==> config.mk <==
export PLATFORM = asap7
export DESIGN_NAME = start_done_fsm
export DESIGN_NICKNAME = d
export VERILOG_FILES = /design/src/rtl/start_done_fsm_pkg.sv /design/src/rtl/start_done_fsm_run_counter.sv /design/src/rtl/start_done_fsm.sv
export SDC_FILE = /design/constraint.sdc
export NUM_CORES = 1
export LEC_CHECK = 0
export ABC_CLOCK_PERIOD_IN_PS = 250
export BUFFER_PORTS_ARGS = -buffer_cell BUFx2_ASAP7_75t_R
export CORE_AREA = 1 1 5.1 5.3
export CORNER = BC
export CTS_CLUSTER_DIAMETER = 8
export CTS_CLUSTER_SIZE = 28
export DETAILED_ROUTE_END_ITERATION = 12
export DIE_AREA = 0 0 6.1 6.3
export HOLD_SLACK_MARGIN = 8.0
export PLACE_DENSITY = 0.32
export SYNTH_ARGS = -nofsm -noshare
export SYNTH_HDL_FRONTEND = slang
export SYNTH_SLANG_ARGS = --single-unit
export TNS_END_PERCENT = 50
==> constraint.sdc <==
# times in ps, capacitances in fF
create_clock -name clk -period 250 [get_ports clk]
set_input_delay 25 -clock clk [delete_from_list [all_inputs] [get_ports clk]]
set_output_delay 25 -clock clk [all_outputs]
set_load 1 [all_outputs]
==> src/rtl/start_done_fsm_pkg.sv <==
// Shared types and helpers for the start/done sequencer.
// Optional feature macro used by the top: FSM_AUTO_RESTART_EN.
package start_done_fsm_pkg;

  localparam int STATE_W = 2;

  typedef enum logic [STATE_W-1:0] {
    ST_IDLE = 2'b00,
    ST_LOAD = 2'b01,
    ST_RUN  = 2'b10,
    ST_DONE = 2'b11
  } state_t;

  // Width needed to hold 0..run_cycles, never narrower than one bit.
  function automatic int cnt_width(input int run_cycles);
    int w;
    w = $clog2(run_cycles + 1);
    return (w < 1) ? 1 : w;
  endfunction

endpackage

==> src/rtl/start_done_fsm_run_counter.sv <==
// Run-phase cycle counter: clears on request, counts while enabled and
// flags the last RUN cycle. It holds at the terminal value instead of wrapping.
module start_done_fsm_run_counter #(
  parameter int RUN_CYCLES = 3,
  parameter int CNT_W      = 2
) (
  input  logic clk,
  input  logic n_rst,
  input  logic clr,
  input  logic en,
  output logic tc
);

  localparam logic [CNT_W-1:0] TC_VAL = CNT_W'(RUN_CYCLES - 1);

  logic [CNT_W-1:0] cnt_q;
  logic [CNT_W-1:0] cnt_d;

  assign tc = (cnt_q == TC_VAL);

  always_comb begin
    cnt_d = cnt_q;
    if (clr) begin
      cnt_d = '0;
    end else if (en && !tc) begin
      cnt_d = cnt_q + CNT_W'(1);
    end
  end

  always_ff @(posedge clk or negedge n_rst) begin
    if (!n_rst) begin
      cnt_q <= '0;
    end else begin
      cnt_q <= cnt_d;
    end
  end

endmodule

==> src/rtl/start_done_fsm.sv <==
// Four-state job sequencer IDLE -> LOAD -> RUN x RUN_CYCLES -> DONE.
// Define FSM_AUTO_RESTART_EN to let a held start chain jobs straight from DONE.
module start_done_fsm #(
  parameter int RUN_CYCLES = 3
) (
  input  logic       clk,
  input  logic       n_rst,
  input  logic       start,
  output logic       done,
  output logic [1:0] state_out
);

  import start_done_fsm_pkg::*;

  localparam int CNT_W = cnt_width(RUN_CYCLES);

  state_t state_q;
  state_t state_d;
  logic   run_tc;
  logic   cnt_clr;
  logic   cnt_en;

  // start is a level request accepted only in IDLE; done is a one-cycle
  // completion strobe decoded from the state register, never from inputs.
  assign done      = (state_q == ST_DONE);
  assign state_out = state_q;

  assign cnt_en  = (state_q == ST_RUN);
  assign cnt_clr = (state_q != ST_RUN);

  start_done_fsm_run_counter #(
    .RUN_CYCLES (RUN_CYCLES),
    .CNT_W      (CNT_W)
  ) u_run_counter (
    .clk   (clk),
    .n_rst (n_rst),
    .clr   (cnt_clr),
    .en    (cnt_en),
    .tc    (run_tc)
  );

  always_comb begin
    state_d = state_q;
    case (state_q)
      ST_IDLE: state_d = start ? ST_LOAD : ST_IDLE;
      ST_LOAD: state_d = ST_RUN;
      ST_RUN:  state_d = run_tc ? ST_DONE : ST_RUN;
      ST_DONE: begin
`ifdef FSM_AUTO_RESTART_EN
        state_d = start ? ST_LOAD : ST_IDLE;
`else
        state_d = ST_IDLE;
`endif
      end
      default: state_d = ST_IDLE;
    endcase
  end

  always_ff @(posedge clk or negedge n_rst) begin
    if (!n_rst) begin
      state_q <= ST_IDLE;
    end else begin
      state_q <= state_d;
    end
  end

endmodule

==> asap7_excerpts/config.mk <==
# From asap7/config.mk (excerpt)
# A value set with ?= is a default, which the design's own settings replace.
export DONT_USE_CELLS          = *x1p*_ASAP7* *xp*_ASAP7*
export DONT_USE_CELLS          += SDF* ICG*
export IO_PLACER_H             ?= M4
export IO_PLACER_V             ?= M5
export PLACE_DENSITY ?= 0.60
export MIN_ROUTING_LAYER       ?= M2
export MIN_CLK_ROUTING_LAYER   ?= M4
export MAX_ROUTING_LAYER       ?= M7
==> asap7_excerpts/tech.lef <==
# From asap7/lef/asap7_tech_1x_201209.lef (excerpt)
LAYER M1
  TYPE ROUTING ;
  DIRECTION VERTICAL ;
  PITCH 0.036 ;
  WIDTH 0.018 ;
END M1
LAYER M2
  TYPE ROUTING ;
  DIRECTION HORIZONTAL ;
  WIDTH 0.018 ;
  PITCH 0.045 0.036 ;
END M2
LAYER M3
  TYPE ROUTING ;
  DIRECTION VERTICAL ;
  PITCH 0.036 ;
  WIDTH 0.018 ;
END M3
LAYER M4
  TYPE ROUTING ;
  DIRECTION HORIZONTAL ;
  PITCH 0.048 ;
  WIDTH 0.024 ;
END M4
LAYER M5
  TYPE ROUTING ;
  DIRECTION VERTICAL ;
  PITCH 0.048 ;
  WIDTH 0.024 ;
END M5
LAYER M6
  TYPE ROUTING ;
  DIRECTION HORIZONTAL ;
  PITCH 0.064 ;
  WIDTH 0.032 ;
END M6
LAYER M7
  TYPE ROUTING ;
  DIRECTION VERTICAL ;
  PITCH 0.064 ;
  WIDTH 0.032 ;
  TYPE ROUTING ;
  DIRECTION VERTICAL ;
END M7
# From asap7/lef/asap7sc7p5t_28_R_1x_220121a.lef (excerpt)
SITE asap7sc7p5t
  CLASS CORE ;
  SIZE 0.054 BY 0.270 ;
END asap7sc7p5t
==> asap7_excerpts/setRC.tcl <==
# From asap7/setRC.tcl (excerpt)
# kohm/um and fF/um, for estimates until the routed wires are extracted.
set_layer_rc -layer M2 -resistance 4.62311E-02 -capacitance 1.84542E-01
set_layer_rc -layer M3 -resistance 3.63251E-02 -capacitance 1.53955E-01
set_layer_rc -layer M4 -resistance 2.03083E-02 -capacitance 1.89434E-01
set_layer_rc -layer M5 -resistance 1.93005E-02 -capacitance 1.71593E-01
set_layer_rc -layer M6 -resistance 1.18619E-02 -capacitance 1.76146E-01
set_layer_rc -layer M7 -resistance 1.25311E-02 -capacitance 1.47030E-01
set_wire_rc -signal -resistance 3.23151E-02 -capacitance 1.73323E-01
set_wire_rc -clock -resistance 5.13971E-02 -capacitance 1.44549E-01
==> asap7_excerpts/cells.lib <==
/* Excerpt of the cell library that the flow read, with its values unchanged. Cells: for some kinds
   of gate, the type with the most total area after synthesis (run 1). Some cells of the worst setup
   path after layout (run 1) are included. Delay tables are given for some arcs of that path. The
   other tables are samples, cut to their first index points. Units and nominal conditions, the same
   in each file, are given once. Everything else is left out. */
/* asap7/lib/NLDM/asap7sc7p5t_INVBUF_RVT_FF_nldm_220122.lib.gz */
library (asap7sc7p5t_INVBUF_RVT_FF_nldm_211120) {
  delay_model : table_lookup;
  capacitive_load_unit (1,ff);
  leakage_power_unit : "1pW";
  time_unit : "1ps";
  voltage_unit : "1V";
  nom_temperature : 0;
  nom_voltage : 0.77;
  operating_conditions (PVT_0P77V_0C) {
    process : 1;
    temperature : 0;
    voltage : 0.77;
  }
  lu_table_template (delay_template_7x7_x1) {
    variable_1 : input_net_transition;
    variable_2 : total_output_net_capacitance;
  }
  cell (BUFx2_ASAP7_75t_R) {
    area : 0.0729;
    pin (Y) {
      direction : output;
      function : "A";
      timing () {
        related_pin : "A";
        timing_sense : positive_unate;
        timing_type : combinational;
        cell_fall (delay_template_7x7_x1) {
          index_1 ("5, 10, 20, 40, 80, 160, 320");
          index_2 ("1.44, 2.88, 5.76, 11.52, 23.04, 46.08, 92.16");
          values ( \
            "13.3951, 15.6055, 19.421, 26.363, 39.8217, 66.6058, 120.096", \
            "15.033, 17.2451, 21.0313, 27.9712, 41.4448, 68.2199, 121.71", \
            "18.1586, 20.3794, 24.1683, 31.066, 44.5322, 71.325, 124.821", \
            "22.9131, 25.2633, 29.1814, 36.1697, 49.6531, 76.4239, 129.922", \
            "29.5341, 32.0679, 36.0939, 43.2757, 56.7233, 83.4518, 136.725", \
            "38.7051, 41.5085, 45.8997, 53.2235, 66.7106, 93.3994, 146.873", \
            "51.8613, 55.0698, 59.9474, 67.7138, 81.4166, 108.192, 161.789" \
          );
        }
      }
    }
    pin (A) {
      direction : input;
      capacitance : 0.577042;
    }
  }
}
/* asap7/lib/NLDM/asap7sc7p5t_SIMPLE_RVT_FF_nldm_211120.lib.gz */
library (asap7sc7p5t_SIMPLE_RVT_FF_nldm_250407) {
  lu_table_template (delay_template_7x7) {
    variable_1 : input_net_transition;
    variable_2 : total_output_net_capacitance;
  }
  cell (AND3x1_ASAP7_75t_R) {
    area : 0.08748;
    cell_leakage_power : 64.4823;
    leakage_power () {
      value : 64.4823;
    }
    pin (Y) {
      direction : output;
      function : "(A * B * C)";
    }
    pin (A) {
      direction : input;
      capacitance : 0.653322;
    }
    pin (B) {
      direction : input;
      capacitance : 0.612447;
    }
    pin (C) {
      direction : input;
      capacitance : 0.645417;
    }
  }
  cell (NOR2x1_ASAP7_75t_R) {
    area : 0.08748;
    pin (Y) {
      direction : output;
      function : "(!A * !B)";
      timing () {
        related_pin : "A";
        timing_sense : negative_unate;
        timing_type : combinational;
        cell_fall (delay_template_7x7) {
          index_1 ("5, 10, 20, 40, 80, 160, 320");
          index_2 ("0.72, 1.44, 2.88, 5.76, 11.52, 23.04, 46.08");
          values ( \
            "6.96654, 8.75091, 12.1944, 18.948, 32.341, 59.0431, 112.399", \
            "8.47459, 10.2766, 13.7406, 20.5226, 33.9263, 60.629, 113.963", \
            "10.7685, 13.0528, 16.8839, 23.7075, 37.1277, 63.8568, 117.242", \
            "13.8616, 16.8677, 21.8466, 29.9675, 43.6113, 70.3589, 123.718", \
            "18.0619, 21.9238, 28.4973, 39.1519, 55.9191, 83.3349, 136.721", \
            "23.8376, 28.8276, 37.3514, 51.4132, 73.4674, 107.691, 162.808", \
            "31.9482, 38.4618, 49.5851, 67.7862, 96.8577, 141.957, 211.3" \
          );
        }
      }
    }
    pin (A) {
      direction : input;
      capacitance : 1.08944;
    }
    pin (B) {
      direction : input;
      capacitance : 1.10419;
    }
  }
  cell (XOR2x2_ASAP7_75t_R) {
    area : 0.16038;
    cell_leakage_power : 157.72;
    leakage_power () {
      value : 157.72;
    }
    pin (Y) {
      direction : output;
      function : "(A * !B) + (!A * B)";
    }
    pin (A) {
      direction : input;
      capacitance : 0.995826;
    }
    pin (B) {
      direction : input;
      capacitance : 1.08174;
    }
  }
}
/* asap7/lib/NLDM/asap7sc7p5t_SEQ_RVT_FF_nldm_220123.lib */
library (asap7sc7p5t_SEQ_RVT_FF_nldm_220123) {
  power_lut_template (passive_power_template_7x1) {
    variable_1 : input_transition_time;
  }
  cell (DFFASRHQNx1_ASAP7_75t_R) {
    area : 0.37908;
    leakage_power () {
      value : 190.671;
    }
    pin (QN) {
      direction : output;
      function : "IQN";
    }
    pin (CLK) {
      direction : input;
      capacitance : 0.503152;
      internal_power () {
        when : "(!D * !RESETN * !SETN * !QN)";
        rise_power (passive_power_template_7x1) {
          index_1 ("5, 10");
          values ( \
            "0.3345, 0.32966" \
          );
        }
      }
    }
    pin (D) {
      direction : input;
      capacitance : 0.623429;
    }
    pin (RESETN) {
      direction : input;
      capacitance : 0.802909;
    }
    pin (SETN) {
      direction : input;
      capacitance : 1.16446;
    }
    ff (IQN,IQNN) {
      clear : "!SETN";
      clocked_on : "CLK";
      next_state : "!D";
      preset : "!RESETN";
    }
  }
}
; The excerpt's cells in the synthesized netlist (run 1)
[synth_cells_by_type]
columns = lib_cell, count, area_um2
row1 = DFFASRHQNx1, 4, 1.516
row2 = XOR2x2, 2, 0.321
row3 = AND3x1, 2, 0.175
row4 = NOR2x1, 1, 0.087
row5 = other types (6), 7, 0.569
row6 = total, 16, 2.668

; Slew, load and delay along the final worst setup path (run 1)
; Extracted parasitics: loads include the wires, and delays are computed at the effective capacitance, not at the whole load.
[layout_launch]
path_kind = register to output
launch_clk_at_ps = 24.7
[layout_arcs]
columns = lib_cell, arc, edges, input_wire_delay_ps, input_transition_ps, output_load_fF, cell_delay_ps
row1 = DFFASRHQNx1, CLK -> QN, rise -> rise, 0.0, 6.7, 5.76, 56.1
row2 = NOR2x1, A -> Y, rise -> fall, 1.0, 44.8, 0.67, 14.1
row3 = BUFx2, A -> Y, fall -> fall, 0.1, 15.0, 1.15, 16.1
[layout_capture]
arrival_time_ps = 112.1
required_ps = 225.0
slack_ps = 112.9

==> impl_results.md, run 1 <==
* Gp weighted congestion at 0.457
* # IOs at 6
* Setup ws final at 113 ps
* CP Class: flop to primary output
* # rows at 15
* Slew HR at 0.860
* Cells after synthesis at 16
* WP data required at ~230 ps
* Fin nets at 34
* Syn_area_per_cell at 0.167 sq um
* Fillers at 93
* Worst Path Max Fanout at 6
* Final Hold Vio Count at 0
* Layout Area Growth over Synthesis at 65.0%
* TritonCTS clock tree: built
* Crit end category: primary output
* Clock Latency Late Sink at 25 ps
* Seq/Total Area, Yosys at 0.568
* Wirelength per Cell at 0.814 um
* Fmax at 7290 MHz
* Setup crit start kind: flop
* P_leak at 1.80 nW
* Post-route ant nets at 0
* PortBufs at 5
* Post-synth cell types at 10
* Die Height at 6.30 um
* Vias per cell at roughly 3.1
* Initial core utilization at 0.163
* Worst Hold Class: input port to asynchronous set/reset pin
* Core Footprint at between 15 and 20 sq um
* CTS clk-pin slew, worst paths at 7 ps
* YS warnings at 1
* Vias in the first global route at 194
* N_diodes at 0
* Post-Place Worst Slack at 136 ps
* Fin crit period at 137 ps
* Worst VDD drop at approximately 3200 uV
* Cts bufs inserted at 3
* Critical Path AT at 112 ps
* CTS Sinks at 4
* Grt ovf at 0
* Clock Skews at 0.988 ps
* First-pass GRT wire length at 76 um
* Drt first pass iters at 1
* Vias at 181
* Final WL at between 40 and 50 um
* Hold Slack at 17.1 ps
* RSZ-0062 raised after global routing: no
* Share of cells above drive strength 1 at 0.517
* PD cells at 31600 nW/um^2
* DP Wirelength at 36.3 um
* # H-tree levels at 1
* Die ar. at about 38 sq um
* Clk buf depth at 2
* Max cap viols at 0
* CTS resizes at 0
* Outcome: finished, final reports clean
* DR DRC count at 0
* Final Setup Violations at 0
* Largest net degree at the start of global routing at 7
* 1st-iter DRT viols at 0
* Most frequent cells in the layout: BUFx2, DFFASRHQNx1, TIEHIx1
* Slew Limit Fails at 0
* Final TNS setup at 0 ps
* Final Cycle Share at 0.549
* Cell area after synthesis at 2.67 sq um
* Root buf cell: BUFx2
* Die extent in x at around 6.1 um
* Seq cells post-synth at 4
* Most common library cell in the layout ignoring fill and taps: BUFx2
* GRT Overall Usage at 0.0183
* Worst Tran Pin Value at 44.9 ps
[timing repair]
| item | CTS | global route |
|---|---|---|
| hold buffers | 2 | 0 |
| hold endpoints to repair | 4 | 0 |
| setup buffers | 0 | 0 |
[state kept, by name (all words and copies together), names as in the netlist]
name                 cells
state_out                2
u_run_counter.cnt_q      2
[synthesized netlist by cell type (all sizes together)]
| master | instances | area, sq um |
|---|---|---|
| AND2 | 2 | 0.233 |
| AND3 | 2 | 0.175 |
| AO32 | 1 | 0.117 |
| DFFASRHQN | 4 | 1.52 |
| INV | 3 | 0.175 |
| NOR2 | 1 | 0.0875 |
| TIEHI | 1 | 0.0437 |
| XOR2 | 2 | 0.321 |
[routing by layer]
| metal | global-route usage | routed length [um] | part of all wire |
|---|---|---|---|
| M7 | 0 | 0 | 0 |
| M6 | 0 | 0 | 0 |
| M5 | 0.0163 | 1 | 0.021 |
| M4 | 0.0218 | 8 | 0.17 |
| M3 | 0.0220 | 18 | 0.38 |
| M2 | 0.0350 | 20 | 0.42 |
[where the power goes]
part	switching [mW]	internal [mW]
sequential	0.0177	0.0395
combinational	0.0174	0.0393
clock	0.00939	0.0158
[through the flow]
step / cell area (sq um) / instances / util / power, mW
after floorplan: 2.80 / 19 / - / 0.100
after global placement: 4.04 / 54 / 0.246 / 0.114
after detailed placement: 4.04 / 54 / 0.246 / 0.114
after CTS: 4.40 / 59 / 0.268 / 0.141
after global routing: 4.40 / 59 / 0.268 / 0.144
final: 4.40 / 59 / 0.268 / 0.139
[logic make-up after synthesis]
| logic type | Yosys count | share of synthesized area |
|---|---|---|
| compound gates | 1 | 0.0437 |
| xor+xnor | 2 | 0.120 |
| other cells | 1 | 0.0164 |
| buf+inv | 3 | 0.0656 |
| flops | 4 | 0.568 |
| simple gates | 5 | 0.186 |
[worst max-delay path: stages, from the launching register on]
cell and delay, ps:
DFFASRHQNx1 56, NOR2x1 14, BUFx2 16
[path summary, 6_finish.rpt]
kind / to / slack, ps / depth (start not counted) / start
max in group asynchronous: state_out[1]$_DFF_PN0_ / 222 / 3 / n_rst
hold / removal: u_run_counter.cnt_q[0]$_DFFE_PN0P_ / 17 / 3 / n_rst
min in group clk: state_out[0]$_DFF_PN0_ / 25 / 3 / start
hold reg to reg: u_run_counter.cnt_q[0]$_DFFE_PN0P_ / 46 / 1 / u_run_counter.cnt_q[1]$_DFFE_PN0P_
setup / recovery: done / 113 / 2 / state_out[0]$_DFF_PN0_
setup reg to reg: state_out[0]$_DFF_PN0_ / 136 / 3 / state_out[1]$_DFF_PN0_
[area by class of cell]
type	instances	area (sq um)	share of cell area
tap	30	0.875	0.199
sequential	4	1.52	0.344
multi-input combinational	8	0.933	0.212
timing repair buffer	7	0.510	0.116
clock buffer	3	0.219	0.0497
tie	4	0.175	0.0397
inverter	3	0.175	0.0397
Note: power is estimated with default switching activity, not from simulation.
==> run 2: changes to the inputs <==
--- a/config.mk
+++ b/config.mk
@@ -5,7 +5,7 @@
 export SDC_FILE = /design/constraint.sdc
 export NUM_CORES = 1
 export LEC_CHECK = 0
-export ABC_CLOCK_PERIOD_IN_PS = 250
+export ABC_CLOCK_PERIOD_IN_PS = 120
 export BUFFER_PORTS_ARGS = -buffer_cell BUFx2_ASAP7_75t_R
 export CORE_AREA = 1 1 5.1 5.3
 export CORNER = BC
@@ -14,7 +14,7 @@
 export DETAILED_ROUTE_END_ITERATION = 12
 export DIE_AREA = 0 0 6.1 6.3
 export HOLD_SLACK_MARGIN = 8.0
-export PLACE_DENSITY = 0.32
+export PLACE_DENSITY = 0.33
 export SYNTH_ARGS = -nofsm -noshare
 export SYNTH_HDL_FRONTEND = slang
 export SYNTH_SLANG_ARGS = --single-unit
==> constraint.sdc (replaced) <==
# times in ps, capacitances in fF
create_clock -name clk -period 120 [get_ports clk]
set_input_delay 12 -clock clk [delete_from_list [all_inputs] [get_ports clk]]
set_output_delay 12 -clock clk [all_outputs]
set_load 1 [all_outputs]
==> impl_results.md, run 2 (synthesis results as in run 1) <==
* Switch share at 0.309
* Drt first pass iters at 2
* Clock Latency Late Sink at 25 ps
* Sequential Power Share at 0.350
* Vias per cell at 3.14
* Largest net degree at the start of global routing at 5
* Clk buf depth at 2
* Die Height at 6.30 um
* Clk pwr share at 0.164
* P_leak at about 2.1 nW
* Setup crit start kind: flop
* NetSw at 97.8 uW
* Final Cycle Share at 0.972
* Hold Slack at 11.2 ps
* Worst Tran Pin Value at ~40 ps
* CTS clk-pin slew, worst paths at about 7 ps
* Post-Place Worst Slack at between 6 and 7 ps
* Max cap viols at 0
* Final Setup Violations at 0
* Tot Pwr at approximately 320 uW
* 1st-iter DRT viols at 7
* Cts bufs inserted at 3
* Post-route ant nets at 0
* Fin crit period at about 120 ps
* Die ar. at 38.4 sq um
* # rows at 15
* Fillers at 84
* Slew HR at 0.876
* Final TNS setup at 0 ps
* Worst Path Max Fanout at 3
* PortBufs at 5
* Int Pwr at 219 uW
* Post-route non-filler standard cell count at 63
* Final Util at 0.289
* Combinational share of power at 0.486
* Slew Limit Fails at 0
* # IOs at 6
* Vias at 198
* RSZ-0062 raised after global routing: no
* First-pass GRT wire length at approximately 84 um
* Crit end category: primary output
* Share of cells above drive strength 1 at 0.576
* Fin area at roughly 4.7 sq um
* Vias in the first global route at about 220
* Layout Area Growth over Synthesis at 77.6%
* Fin nets at 38
* GRT Overall Usage at 0.0192
* CTS Sinks at 4
* Die extent in x at ~6.1 um
* Core Footprint at around 16 sq um
* Worst Hold Class: input port to flop
* Gp weighted congestion at about 0.46
* Most frequent cells in the layout: BUFx2, DFFASRHQNx1, TIEHIx1
* Root buf cell: BUFx2
* Cell total after placement at 54
* Initial core utilization at 0.163
* Critical Path AT at 105 ps
* CTS resizes at 0
* Final WL at 47 um
* Setup ws final at roughly 3.4 ps
* Post-DP Area at roughly 4 sq um
* # H-tree levels at 1
* Clock Skews at 0.861 ps
* Final Hold Vio Count at 0
* PD cells at 66800 nW/um^2
* Worst hold stages at 3
* Grt ovf at 0
* WP data required at 108 ps
* DP Wirelength at 36.4 um
* DR DRC count at 0
* TritonCTS clock tree: built
* Outcome: finished, final reports clean
* N_diodes at 0
* Fmax at approximately 8600 MHz
* Most common library cell in the layout ignoring fill and taps: BUFx2
* Worst-case reg-to-reg path depth at 3
* Worst VDD drop at 13600 uV
* Wirelength per Cell at between 0.7 and 0.8 um
* CP Class: flop to primary output
-- run 2: cell count changes in the layout (fill, tap and decap cells not counted), sizes merged --
cell  previous run  this run
BUF             10        14
-- run 2: cell type report --
cell class	count	area, sq um	area share
Clock buffer	3	0.219	0.0462
Inverter	3	0.175	0.0369
Multi-Input combinational cell	8	0.933	0.197
Sequential cell	4	1.52	0.320
Tie cell	4	0.175	0.0369
Tap cell	30	0.875	0.185
Timing Repair Buffer	11	0.846	0.178
-- run 2: worst paths after layout --
check | slack (ps) | to | startpoint
worst max-delay path | 3 | done | state_out[1]$_DFF_PN0_
worst min-delay path | 11 | state_out[0]$_DFF_PN0_ | start
worst max register to register | 6 | u_run_counter.cnt_q[0]$_DFFE_PN0P_ | state_out[0]$_DFF_PN0_
worst min register to register | 46 | u_run_counter.cnt_q[0]$_DFFE_PN0P_ | u_run_counter.cnt_q[1]$_DFFE_PN0P_
max in group asynchronous | 93 | u_run_counter.cnt_q[0]$_DFFE_PN0P_ | n_rst
min in group asynchronous | 16 | state_out[1]$_DFF_PN0_ | n_rst
-- run 2: what timing repair did --
item,in CTS,in global routing
endpoints found under the setup margin,3,0
setup buffers,3,0
hold buffers,3,0
endpoints found under the hold margin,4,0
-- run 2: power groups by stage --
stage / registers (mW) / logic [mW] / clock network, mW
2_1_floorplan: 0.116 / 0.0930 / 0
3_3_place_gp: 0.120 / 0.119 / 0
3_5_place_dp: 0.120 / 0.119 / 0
4_1_cts: 0.111 / 0.156 / 0.0529
5_1_grt: 0.113 / 0.161 / 0.0552
6_report: 0.111 / 0.154 / 0.0520
-- run 2: worst max-delay path, stage by stage, from the launching register on --
cell	delay, ps
DFFASRHQNx1	53
NOR2x1	11
BUFx2	15
-- run 2: metal layers --
layer	vias to the layer above	track usage	routed length [um]
M3	11	0.0301	19
M4	5	0.0241	5
M7	-	0	0
M6	0	0	0
M2	103	0.0349	20
M5	0	0.00871	1
M1	79	-	-
